<file path="config.mk">
export PLATFORM = ihp-sg13g2
export DESIGN_NAME = alu_seq_ctrl
export DESIGN_NICKNAME = d
export VERILOG_FILES = /design/src/rtl/alu_seq_ctrl.sv
export SDC_FILE = /design/constraint.sdc
export NUM_CORES = 1
export LEC_CHECK = 0
export BUFFER_PORTS_ARGS = -buffer_cell sg13g2_buf_2
export CAP_MARGIN = 20
export CORE_UTILIZATION = 45
export DETAILED_ROUTE_END_ITERATION = 8
export PLACE_DENSITY = 0.7
export SETUP_SLACK_MARGIN = 0.4
export SKIP_LAST_GASP = 1
export SLEW_MARGIN = 25
export SYNTH_ARGS = -nofsm -noshare
export SYNTH_HDL_FRONTEND = slang
export SYNTH_SLANG_ARGS = --single-unit
</file>
<file path="constraint.sdc">
create_clock -name clk -period 7 [get_ports clk]
set_clock_uncertainty 0.15 [all_clocks]
set_input_delay 1.05 -clock clk [delete_from_list [all_inputs] [get_ports clk]]
set_output_delay 1.05 -clock clk [all_outputs]
set_load 0.05 [all_outputs]
</file>
<file path="src/rtl/alu_seq_ctrl.sv">
// Command sequencer for a shared combinational ALU: single-cycle ops, a 32-step
// shift-add multiply, and a registered response channel with valid/ready handshakes.
module alu_seq_ctrl (
  input  logic        clk,
  input  logic        rst,
  input  logic        req_valid,
  output logic        req_ready,
  input  logic [2:0]  req_op,
  input  logic [31:0] req_a,
  input  logic [31:0] req_b,
  output logic [31:0] alu_opA,
  output logic [31:0] alu_opB,
  output logic [2:0]  alu_sel,
  input  logic [31:0] alu_res,
  input  logic        alu_z,
  input  logic        alu_c,
  input  logic        alu_v,
  output logic        rsp_valid,
  input  logic        rsp_ready,
  output logic [31:0] rsp_res,
  output logic        rsp_z,
  output logic        rsp_c,
  output logic        rsp_v,
  output logic        rsp_err,
  output logic        busy
);

  typedef enum logic [1:0] {
    S_IDLE,
    S_EXEC,
    S_MUL,
    S_RESP
  } state_t;

  localparam logic [2:0] OP_ADD = 3'b000;
  localparam logic [2:0] OP_SUB = 3'b001;
  localparam logic [2:0] OP_CMP = 3'b101;
  localparam logic [2:0] OP_MUL = 3'b110;
  localparam logic [2:0] OP_ILL = 3'b111;

  state_t      state, state_next;
  logic [2:0]  op_q;
  logic [31:0] a_q;      // operand A; shifted left as the multiplicand during MUL
  logic [31:0] b_q;      // operand B; shifted right as the multiplier during MUL
  logic [31:0] acc_q;
  logic [4:0]  cnt_q;
  logic [31:0] acc_next;
  logic        accept;

  // NOTE: sequential state uses non-blocking (<=) so every register samples
  // pre-edge values; blocking here would create order-dependent simulation.
  always_ff @(posedge clk or posedge rst) begin
    if (rst) state <= S_IDLE;
    else     state <= state_next;
  end

  // NOTE: every output is defaulted first so no path through the case leaves a
  // signal unassigned, which would otherwise infer a latch.
  always_comb begin
    state_next = state;
    req_ready  = 1'b0;
    busy       = 1'b1;
    rsp_valid  = 1'b0;
    accept     = 1'b0;
    alu_opA    = '0;
    alu_opB    = '0;
    alu_sel    = OP_ADD;
    acc_next   = b_q[0] ? alu_res : acc_q;
    case (state)
      S_IDLE: begin
        req_ready = 1'b1;
        busy      = 1'b0;
        if (req_valid) begin
          accept = 1'b1;
          case (req_op)
            OP_MUL:  state_next = S_MUL;
            OP_ILL:  state_next = S_RESP;
            default: state_next = S_EXEC;
          endcase
        end
      end
      S_EXEC: begin
        alu_opA    = a_q;
        alu_opB    = b_q;
        alu_sel    = (op_q == OP_CMP) ? OP_SUB : op_q;
        state_next = S_RESP;
      end
      S_MUL: begin
        alu_opA = acc_q;
        alu_opB = a_q;
        alu_sel = OP_ADD;
        if (cnt_q == 5'd31) state_next = S_RESP;
      end
      S_RESP: begin
        rsp_valid = 1'b1;
        if (rsp_ready) state_next = S_IDLE;
      end
      default: state_next = S_IDLE;
    endcase
  end

  // NOTE: all datapath registers are plain flops (no memory arrays), so each is
  // cleared by the asynchronous reset to give a fully defined post-reset state.
  always_ff @(posedge clk or posedge rst) begin
    if (rst) begin
      op_q    <= '0;
      a_q     <= '0;
      b_q     <= '0;
      acc_q   <= '0;
      cnt_q   <= '0;
      rsp_res <= '0;
      rsp_z   <= 1'b0;
      rsp_c   <= 1'b0;
      rsp_v   <= 1'b0;
      rsp_err <= 1'b0;
    end else begin
      case (state)
        S_IDLE: begin
          if (accept) begin
            op_q  <= req_op;
            a_q   <= req_a;
            b_q   <= req_b;
            acc_q <= '0;
            cnt_q <= '0;
            // Illegal ops skip execution, so their response is loaded here.
            if (req_op == OP_ILL) begin
              rsp_res <= '0;
              rsp_z   <= 1'b0;
              rsp_c   <= 1'b0;
              rsp_v   <= 1'b0;
              rsp_err <= 1'b1;
            end
          end
        end
        S_EXEC: begin
          rsp_res <= (op_q == OP_CMP) ? '0 : alu_res;
          rsp_z   <= alu_z;
          rsp_c   <= alu_c;
          rsp_v   <= alu_v;
          rsp_err <= 1'b0;
        end
        S_MUL: begin
          acc_q <= acc_next;
          a_q   <= a_q << 1;
          b_q   <= b_q >> 1;
          cnt_q <= cnt_q + 5'd1;
          if (cnt_q == 5'd31) begin
            rsp_res <= acc_next;
            rsp_z   <= (acc_next == '0);
            rsp_c   <= 1'b0;
            rsp_v   <= 1'b0;
            rsp_err <= 1'b0;
          end
        end
        default: ;
      endcase
    end
  end

endmodule

</file>
# Word-level counts from Yosys, hierarchy flattened
# Index checks and enable logic that the tools add are counted.
[classes]
add_sub_neg = 1
multipliers = 0
n_div = 0
n_lt_le_gt_ge = 0
eq_ne = 12
shift = 0
n_mux = 38
bitwise = 0
reduce_logical = 8
[op_table]
columns = ["cell", "n"]
rows = [
  ["32-bit one-hot mux with 2 select lines", 5],
  ["32-bit two-way mux", 8],
  ["32-bit one-hot mux with 3 select lines", 1],
  ["32-bit logical NOT", 1],
  ["1-bit one-hot mux with 3 select lines", 4],
  ["1-bit two-way mux", 11],
  ["2-bit inequality test (second input constant)", 5],
  ["5-bit one-hot mux with 2 select lines", 1],
  ["3-bit == test (second input constant)", 3],
  ["2-bit one-hot mux with 4 select lines", 1],
  ["2-bit two-way mux", 3],
  ["3-bit two-way mux", 2],
  ["5-bit by 1-bit adder with 5-bit output (second input constant)", 1],
  ["5-bit == test (second input constant)", 1],
  ["5-bit two-way mux", 1],
  ["2-bit == test (second input constant)", 2],
  ["2-bit one-hot mux with 2 select lines", 1],
  ["2-bit AND reduction", 2],
  ["4-bit AND reduction", 1],
  ["3-bit AND reduction", 1],
  ["3-bit nonzero test", 1],
  ["2-bit by 1-bit == test with 1-bit output (second input constant)", 1],
  ["2-bit logical NOT", 1],
  ["2-bit nonzero test", 1],
]
[totals]
reg_bits = 142
latch_bits = 0
ram_bits = 0
romBits = 0
inputBits = 106
output_inout_bits = 106
elab_cells = 70
n_memories = 0

# Logic depth before layout (Yosys ltp)
# Gate-level depths: netlist of run 1.
[logic_depth]
word_depth = 4
depth_mapped = 10
mapped_depth_nobuf = 5

# Worst setup path before layout of run 1
# No wires, ideal clock.
[synth_timing]
path_kind = "flip-flop to output port"
startpoint = "register state[1]"
endpoint = "output port alu_opA[0]"
arrival_time_ns = 1.041
t_required_ns = 5.800
setup_slack_ns = 4.759
stages_incl_launch_ff = 9
n_path_buf = 5
path_cell_list = "dfrbpq_1 > buf_8 > nor2b_2 > buf_8 > buf_2 > buf_2 > buf_2 > a22oi_1 > inv_1"
[synth_via]
elab_chain_len = 2
word_cells_on_any_way = 3
cone_classes = "eq/ne (2); mux (1)"
[synth_rtl]
columns = ["item", "line_no", "source"]
rows = [
  ["start, declared", "41", "state_t state, state_next;"],
  ["start signal, assigned", "54", "else state <= state_next;"],
  ["2-bit == test or 2-bit by 1-bit == test with 1-bit output (tied branches)", "69", "case (state)"],
  ["32-bit one-hot mux with 2 select lines (*)", "69", ""],
  ["end, declared", "11", "output logic [31:0] alu_opA,"],
]
# Mark *: on every way between the ends. The rest lies on a longest branch, timed or not.

# Worst setup path after layout of run 1
[layout_timing]
startpoint = "register state[0]"
endpoint = "output port alu_opB[24]"
[layout_via]
elab_chain_len = 2
word_cells_on_any_way = 3
cone_classes = "eq/ne (2); mux (1)"
[layout_rtl]
columns = ["item", "line_no", "source"]
rows = [
  ["2-bit == test or 2-bit by 1-bit == test with 1-bit output (tied branches)", "69", ""],
  ["32-bit one-hot mux with 2 select lines (*)", "69", ""],
  ["end, declared", "12", "output logic [31:0] alu_opB,"],
]
# Marked as above.

==> results.json, run 1 <==
{
  "post_route_cells_drive_above_1_share": 0.224,
  "drt-pass1-iter-count": 4,
  "slew_headroom": 0.790,
  "top_level_ports": 212,
  "floorplan.die.width_um": 206,
  "vdd_drop_max_mv": 3.42,
  "worstHoldStart": "rsp_err",
  "tritoncts.num_buffers": 49,
  "rrSetupSlack_ns": 4.85,
  "rsz0062_at_grt": "false",
  "n_fill_cell": 1571,
  "final.setup.tns_ns": 0,
  "grt_start_max_net_pins": 17,
  "routed_wire_length_per_instance_um": 29.2,
  "avgSynthCellArea_um2": 15.5,
  "antenna_left": 0,
  "pins_over_their_fanout_limit": 1,
  "synth_cells": 854,
  "leakage_uw": 0.834,
  "timing.final.max_slew_violations": 0,
  "whs_endpoint": "rsp_err",
  "cts_num_sinks": 142,
  "end_kind": "output port",
  "layout_commonest_cell": "buf_2",
  "clk_pin_slew_worst_paths_ns": 0.02,
  "most_frequent_cells_in_the_layout": "buf_2 (211), dfrbpq_1 (142), inv_1 (126), a22oi_1 (126), buf_1 (109)",
  "critical_path_required_ns": 5.80,
  "path_max_fanout": 8,
  "ys_types": 25,
  "clock_tree.root_cell": "buf_8",
  "cts_post_setup_buffers_inserted": 0,
  "cts_resized": 0,
  "average_via_count_per_standard_cell": 6.19,
  "grt.total_usage": 0.105,
  "tritoncts": "done",
  "dieArea_um2": 42600,
  "power-per-cell-area_nw_per_um2": 261,
  "crit-reg2reg-capture": "acc_q[13]",
  "numPortBuffers": 211,
  "well_tap_count": 0,
  "layoutNonFillerInstCount": 1165,
  "core_area_um2": 28400,
  "timing_worst_setup_path_type": "reg -> out",
  "syn2layout_area_growth_pct": 27.1,
  "crit-reg2reg-launch": "state[1]",
  "type_of_the_most_critical_hold_path": "reg -> reg",
  "status": "complete, but fails checks",
  "report.final.setup_viol": 0,
  "placement.setup.worst_slack_ns": 4.10,
  "insertedDiodeCount": 0,
  "vias_in_the_first_global_route": 7392,
  "r2r.worst_path.cells": 9,
  "placed_cells_incl_taps": 1102,
  "yosysWarnings": 1,
  "routed_wl_um": 34000,
  "layout_worst_path_cycle_share": 0.471,
  "worstSkewPairLatency_ns": 0.37,
  "worst-slew-pin-transition_ns": 0.526,
  "clock_path_buffers": 3,
  "globalplace.congestion": 0.555,
  "dr_total_vias": 7214,
  "dp_hpwl_um": 27000,
  "final_critical_path_time_including_i_o_delays_and_setup_ns": 3.30,
  "cell_area_after_technology_mapping_um2": 13200,
  "nNetsFinal": 1259,
  "mappedNetlistNets": 960,
  "detail_route.iter0.violations": 573,
  "critical_path_arrival_ns": 2.10,
  "maxClockFrequency_mhz": 303,
  "worstHoldPathCells": 2,
  "number_of_antenna_violations_at_the_first_check_in_global_routing": 0,
  "globalRoute.totalOverflow": 0,
  "violated_checks": "fanout limit",
  "floorplan.rows": 44,
  "htree_levels": 5,
  "fin_ws_ns": 3.70,
  "cap_viol_max_count": 0,
  "seq_area_frac_synth": 0.527,
  "drc": 0,
  "finalHoldViolCount": 0,
  "die-height_um": 206,
  "initial_utilization": 0.465,
  "start_kind": "flop",
  "grt_first_pass_wirelength_um": 51000,
  "synth_seq_cells": 142,
  "ctsHoldBuffers": 0
}
## critical path, cell delays in order (launching register included)
cell and delay [ns]:
dfrbpq_1 0.24, nor2b_1 0.36, buf_1 0.26, buf_1 0.16
buf_1 0.16, buf_1 0.15, buf_1 0.14, a21oi_1 0.08
inv_1 0.04, buf_2 0.14
## area by class of cell
type / count / area, um2 / share of cell area
flip-flops and latches: 142 / 6960 / 0.414
inverters: 112 / 610 / 0.0363
clock buffers: 49 / 1500 / 0.0896
clock inverters: 14 / 76.2 / 0.00454
multi-input cells: 528 / 4940 / 0.294
repair buffers: 320 / 2710 / 0.161
## kinds of logic after synthesis
| kind of cell | count (synthesis) | share of synthesized area |
|---|---|---|
| XOR/XNOR | 1 | 0.00110 |
| buffers and inverters | 184 | 0.0998 |
| flip-flops | 142 | 0.527 |
| AO/OA/AOI/OAI | 312 | 0.232 |
| AND/OR/NAND/NOR | 209 | 0.133 |
| multiplexers | 6 | 0.00824 |
## worst max path at each step
| stage | start | to | cells after the start |
|---|---|---|---|
| 6_report | state[0] | alu_opB[24] | 9 |
| 5_1_grt | state[0] | alu_opA[10] | 9 |
| 4_1_cts | state[0] | alu_opA[10] | 9 |
| 3_5_place_dp | state[0] | alu_opA[26] | 9 |
| 3_3_place_gp | state[0] | alu_opB[25] | 9 |
| 2_1_floorplan | rst | a_q[0] | 1 |
## report_power, final
group          switching [uW]  internal, uW
sequential                195          1600
combinational            1110           501
clock                     300           683
## state kept, by name, summed over array words and instances, names as in the netlist
signal	count
a_q	32
acc_q	32
b_q	32
rsp_res	32
cnt_q	5
op_q	3
state	2
rsp_c	1
rsp_err	1
rsp_v	1
rsp_z	1
## Yosys cell counts, drive strengths merged
| library cell | number | area [um2] |
|---|---|---|
| nor3 | 3 | 27.2 |
| and3 | 1 | 12.7 |
| a21o | 2 | 25.4 |
| nand2 | 100 | 726 |
| nor2 | 6 | 43.5 |
| nand2b | 2 | 18.1 |
| inv | 112 | 610 |
| mux2 | 6 | 109 |
| a21oi | 81 | 735 |
| dfrbpq | 142 | 6960 |
| xnor2 | 1 | 14.5 |
| nor4 | 15 | 163 |
| nor2b | 2 | 21.8 |
| nand3 | 5 | 45.4 |
| or2 | 4 | 36.3 |
| o21ai | 103 | 934 |
| and2 | 68 | 617 |
| a22oi | 126 | 1370 |
| buf | 72 | 709 |
| and4 | 1 | 14.5 |
| nand3b | 2 | 25.4 |
## metal layers
layer | up-vias | wire length, um | track usage
Metal1 | 3663 | - | -
Metal2 | 3369 | 17800 | 0.264
Metal3 | 182 | 15200 | 0.166
Metal5 | - | 0 | 0
Metal4 | 0 | 1060 | 0.00115
## stage by stage
step / util / area, um2 / hold WS [ns] / total power [uW]
2_1_floorplan: - / 13200 / 0.121 / 2940
3_3_place_gp: 0.535 / 15200 / 0.120 / 3380
3_5_place_dp: 0.535 / 15200 / 0.125 / 3410
4_1_cts: 0.591 / 16800 / 0.132 / 4390
5_1_grt: 0.591 / 16800 / 0.147 / 4610
6_report: 0.591 / 16800 / 0.130 / 4390
No activity file was read; power rests on OpenSTA's default activity.
==> inputs of run 2 (changes only) <==
==> constraint.sdc (replaced) <==
create_clock -name clk -period 3.28 [get_ports clk]
set_clock_uncertainty 0.15 [all_clocks]
set_input_delay 0.492 -clock clk [delete_from_list [all_inputs] [get_ports clk]]
set_output_delay 0.492 -clock clk [all_outputs]
set_load 0.05 [all_outputs]
==> results.json, run 2 (synthesis results as in run 1) <==
{
  "number_of_antenna_violations_at_the_first_check_in_global_routing": 0,
  "slew_headroom": 0.841,
  "dr_total_vias": 7173,
  "status": "complete, but fails checks",
  "clock_tree.root_cell": "buf_8",
  "numPortBuffers": 211,
  "power.share.clock": 0.223,
  "globalplace.congestion": 0.549,
  "insertedDiodeCount": 0,
  "multi_input_combinational_cell_area_um2": 4940,
  "n_fill_cell": 1565,
  "layout_commonest_cell": "buf_2",
  "post_route_cells_drive_above_1_share": 0.226,
  "path_max_fanout": 8,
  "vias_in_the_first_global_route": 7339,
  "power.share.combinational": 0.368,
  "ctsHoldBuffers": 0,
  "top_level_ports": 212,
  "layoutNonFillerInstCount": 1167,
  "placed_cell_area_um2": 15200,
  "pins_over_their_fanout_limit": 1,
  "maxClockFrequency_mhz": 395,
  "type_of_the_most_critical_hold_path": "reg -> reg",
  "switching_share": 0.367,
  "cts_num_sinks": 142,
  "tritoncts": "done",
  "well_tap_count": 0,
  "cts_resized": 0,
  "start_kind": "flop",
  "violated_checks": "fanout limit",
  "clock_path_buffers": 3,
  "layout_worst_path_cycle_share": 0.772,
  "p_total_uw": 9380,
  "dieArea_um2": 42600,
  "most_frequent_cells_in_the_layout": "buf_2 (213), dfrbpq_1 (142), a22oi_1 (126)",
  "floorplan.die.width_um": 206,
  "initial_utilization": 0.465,
  "post-route-cell-area_um2": 16800,
  "end_kind": "output port",
  "die-height_um": 206,
  "syn2layout_area_growth_pct": 27.2,
  "grt.total_usage": 0.105,
  "cts_post_setup_buffers_inserted": 0,
  "final.setup.tns_ns": 0,
  "vdd_drop_max_mv": 13.4,
  "tritoncts.num_buffers": 49,
  "leakage_uw": 0.835,
  "htree_levels": 5,
  "core_area_um2": 28400,
  "rsz0062_at_grt": "false",
  "switching_power_uw": 3440,
  "placed_cells_incl_taps": 1104,
  "intPower_uw": 5940,
  "average_via_count_per_standard_cell": 6.15,
  "routed_wl_um": 34300,
  "cap_viol_max_count": 0,
  "clk_pin_slew_worst_paths_ns": 0.02,
  "timing_worst_setup_path_type": "reg -> out",
  "antenna_left": 0,
  "globalRoute.totalOverflow": 0,
  "finalHoldViolCount": 0,
  "drt-pass1-iter-count": 4,
  "floorplan.rows": 44,
  "worst-slew-pin-transition_ns": 0.398,
  "placement.setup.worst_slack_ns": 1.16,
  "critical_path_required_ns": 2.64,
  "dp_hpwl_um": 27500,
  "rrSetupSlack_ns": 1.30,
  "report.final.setup_viol": 0,
  "drc": 0,
  "routed_wire_length_per_instance_um": 29.4,
  "final_critical_path_time_including_i_o_delays_and_setup_ns": 2.53,
  "detail_route.iter0.violations": 398,
  "worstSkewPairLatency_ns": 0.37,
  "grt_first_pass_wirelength_um": 50900,
  "area.sequential_um2": 6960,
  "timing.final.max_slew_violations": 0,
  "power-per-cell-area_nw_per_um2": 558,
  "fin_ws_ns": 0.749,
  "grt_start_max_net_pins": 17,
  "pwr-share-seq": 0.409,
  "nNetsFinal": 1261,
  "critical_path_arrival_ns": 1.89
}
run 2: cell types whose count changed in the layout (fill, tap and decap cells not counted):
| cell | change |
|---|---|
| buf_2 | +2 |
| inv_1 | -1 |
| inv_2 | +1 |
run 2: worst max-delay path, cell delays in order (launching register included):
cell      delay (ns)
dfrbpq_1        0.25
nor2b_1         0.24
buf_2           0.20
buf_1           0.18
buf_1           0.17
buf_1           0.19
a21oi_1         0.12
inv_1           0.04
buf_2           0.14
run 2: cell type report:
class / count / area share
sequential: 142 / 0.414
multi-input combinational: 528 / 0.294
timing repair buffer: 322 / 0.162
clock buffer: 49 / 0.0895
inverter: 112 / 0.0364
clock inverter: 14 / 0.00453
run 2: worst paths after layout:
check / cells after the start / endpoint / startpoint
worst max-delay path: 8 / alu_opB[16] / state[0]
max in group asynchronous: 5 / rsp_res[16] / rst
worst min register to register: 2 / rsp_res[13] / rsp_res[13]
worst max register to register: 8 / acc_q[22] / state[1]
min in group asynchronous: 2 / acc_q[31] / rst
worst min-delay path: 2 / rsp_res[13] / rsp_res[13]
run 2: power groups by stage:
| stage | logic (uW) | registers, uW | clock network [uW] |
|---|---|---|---|
| after floorplan | 2270 | 4000 | 0 |
| after global placement | 3380 | 3840 | 0 |
| after detailed placement | 3430 | 3850 | 0 |
| after CTS | 3450 | 3830 | 2110 |
| after global routing | 3740 | 3890 | 2190 |
| final | 3450 | 3830 | 2100 |
run 2: layer usage:
layer | up-vias | wire, um | track usage
Metal4 | 0 | 1000 | 0.00136
Metal2 | 3341 | 18100 | 0.264
Metal3 | 159 | 15200 | 0.166
Metal5 | - | 0 | 0
Metal1 | 3673 | - | -
run 2: through the flow:
step	utilization	hold WS (ns)
2_1_floorplan	-	0.121
5_1_grt	0.592	0.117
3_3_place_gp	0.536	0.123
3_5_place_dp	0.536	0.125
6_report	0.592	0.130
4_1_cts	0.592	0.128
==> inputs of run 3 (changes only) <==
--- a/config.mk
+++ b/config.mk
@@ -9,7 +9,7 @@
 export CAP_MARGIN = 20
 export CORE_UTILIZATION = 45
 export DETAILED_ROUTE_END_ITERATION = 8
-export PLACE_DENSITY = 0.7
+export PLACE_DENSITY = 0.73
 export SETUP_SLACK_MARGIN = 0.4
 export SKIP_LAST_GASP = 1
 export SLEW_MARGIN = 25
==> constraint.sdc (replaced) <==
create_clock -name clk -period 2.05 [get_ports clk]
set_clock_uncertainty 0.15 [all_clocks]
set_input_delay 0.3075 -clock clk [delete_from_list [all_inputs] [get_ports clk]]
set_output_delay 0.3075 -clock clk [all_outputs]
set_load 0.05 [all_outputs]
==> results.json, run 3 (synthesis results as in run 1) <==
{
  "status": "complete, but fails checks",
  "violated_checks": "fanout limit",
  "type_of_the_most_critical_hold_path": "in -> reg",
  "placed_cells_incl_taps": 1124,
  "critPathSlowestCell": "dfrbpq_2",
  "layoutNonFillerInstCount": 1323,
  "floorplan.rows": 44,
  "pins_over_their_fanout_limit": 1,
  "cap_viol_max_count": 0,
  "syn2layout_area_growth_pct": 56.5,
  "dr_total_vias": 8440,
  "final_critical_path_time_including_i_o_delays_and_setup_ns": 1.84,
  "leakage_uw": 0.734,
  "start_kind": "flop",
  "post_route_cells_drive_above_1_share": 0.299,
  "critical-path-top-cell-by-count": "buf_1",
  "crit_path_cell_trace": "nor2b_2 > buf_8 > buf_16 > buf_16 > and2_1 > buf_1 > buf_2 > buf_1 > buf_1 > buf_2 > buf_2 > buf_1 > buf_2 > buf_1 > buf_1 > a21oi_2 > o21ai_1",
  "detail_route.iter0.violations": 685,
  "well_tap_count": 0,
  "postLayoutCoreUtil": 0.728,
  "pwr-share-seq": 0.352,
  "tritoncts": "done",
  "drt-pass1-iter-count": 5,
  "routed_wl_um": 41200,
  "clock_path_buffers": 3,
  "worstSkewPairLatency_ns": 0.37,
  "multi_input_combinational_cell_area_um2": 5060,
  "end_kind": "flop",
  "dieArea_um2": 42600,
  "finalHoldViolCount": 0,
  "number_of_antenna_violations_at_the_first_check_in_global_routing": 0,
  "routed_wire_length_per_instance_um": 31.2,
  "switching_power_uw": 6220,
  "timing.final.max_slew_violations": 0,
  "switching_share": 0.354,
  "globalplace.congestion": 0.566,
  "antenna_left": 0,
  "power.share.combinational": 0.456,
  "rsz0062_at_grt": "true",
  "cts_num_sinks": 142,
  "area.sequential_um2": 6960,
  "slew_headroom": 0.902,
  "placement.setup.worst_slack_ns": 0.383,
  "die-height_um": 206,
  "globalRoute.totalOverflow": 0,
  "report.final.setup_viol": 0,
  "worst-slew-pin-transition_ns": 0.246,
  "maxClockFrequency_mhz": 545,
  "timing_worst_setup_path_type": "reg -> reg",
  "grt_start_max_net_pins": 17,
  "grt_first_pass_wirelength_um": 60100,
  "critical_path_arrival_ns": 1.93,
  "vdd_drop_max_mv": 21.9,
  "max_stage_delay_ns": 0.19,
  "vias_in_the_first_global_route": 8060,
  "numPortBuffers": 211,
  "power-per-cell-area_nw_per_um2": 850,
  "dp_hpwl_um": 27600,
  "floorplan.die.width_um": 206,
  "core_area_um2": 28400,
  "layout_commonest_cell": "buf_2",
  "insertedDiodeCount": 0,
  "path_max_fanout": 8,
  "nNetsFinal": 1417,
  "fin_hold_ws_ns": 0.0145,
  "grt.total_usage": 0.124,
  "initial_utilization": 0.465,
  "intPower_uw": 11400,
  "tritoncts.num_buffers": 49,
  "final.setup.tns_ns": 0,
  "drc": 0,
  "htree_levels": 5,
  "critical_path_required_ns": 2.14,
  "n_fill_cell": 1112,
  "most_frequent_cells_in_the_layout": "buf_2 (177), dfrbpq_1 (140), buf_1 (127)",
  "clock_tree.root_cell": "buf_8",
  "average_via_count_per_standard_cell": 6.38,
  "clk_pin_slew_worst_paths_ns": 0.03,
  "fin_ws_ns": 0.214,
  "layout_worst_path_cycle_share": 0.896,
  "top_level_ports": 212,
  "power.share.clock": 0.192
}
[run 3: critical path, delay by kind of cell (launching register included)]
family,cells,cell delay (ns)
compound gates,2,0.12
flops,1,0.19
buf+inv,13,1.01
simple gates,2,0.24
[run 3: area by class of cell]
| class | instances | area share |
|---|---|---|
| sequential | 142 | 0.337 |
| timing repair buffer | 478 | 0.310 |
| clock buffer | 49 | 0.0727 |
| inverter | 112 | 0.0326 |
| clock inverter | 14 | 0.00369 |
| multi-input combinational | 528 | 0.245 |
[run 3: power by group through the flow]
stage                     Combinational [uW]  Clock [uW]  Sequential [uW]
after CTS                               7330        3370             6140
final                                   8010        3380             6180
after global placement                  5500           0             6150
after detailed placement                5580           0             6150
after floorplan                         3630           0             6390
after global routing                    8500        3510             6260
[run 3: routing by layer]
| metal | vias up | GRT usage | part of all wire | wire (um) |
|---|---|---|---|---|
| Metal5 | - | 0 | 0.00015 | 6 |
| Metal4 | 4 | 0.00835 | 0.065 | 2700 |
| Metal3 | 423 | 0.182 | 0.41 | 16800 |
| Metal2 | 4042 | 0.322 | 0.53 | 21700 |
| Metal1 | 3971 | - | - | - |
[run 3: final timing paths]
kind	start	slack, ns	cells past startpoint	to
max	state[1]	0.21	17	a_q[26]
min	req_b[8]	0.01	3	b_q[8]
max reg2reg	state[1]	0.21	17	a_q[26]
min reg2reg	rsp_res[15]	0.13	2	rsp_res[15]
max in group asynchronous	rst	1.14	4	acc_q[9]
min in group asynchronous	rst	0.18	3	cnt_q[1]
[run 3: timing repair]
action	in CTS	in global routing
endpoints found under the setup margin	67	165
pin swaps	8	12
gates cloned	0	0
hold endpoints to repair	79	1
hold buffers	72	1
gates resized for setup	234	81
setup buffers	46	17
[run 3: through the flow]
step	cell area [um2]	total power, uW
3_5_place_dp	15400	11700
5_1_grt	20700	18300
3_3_place_gp	15400	11600
4_1_cts	20100	16800
2_1_floorplan	13200	10000
6_report	20700	17600
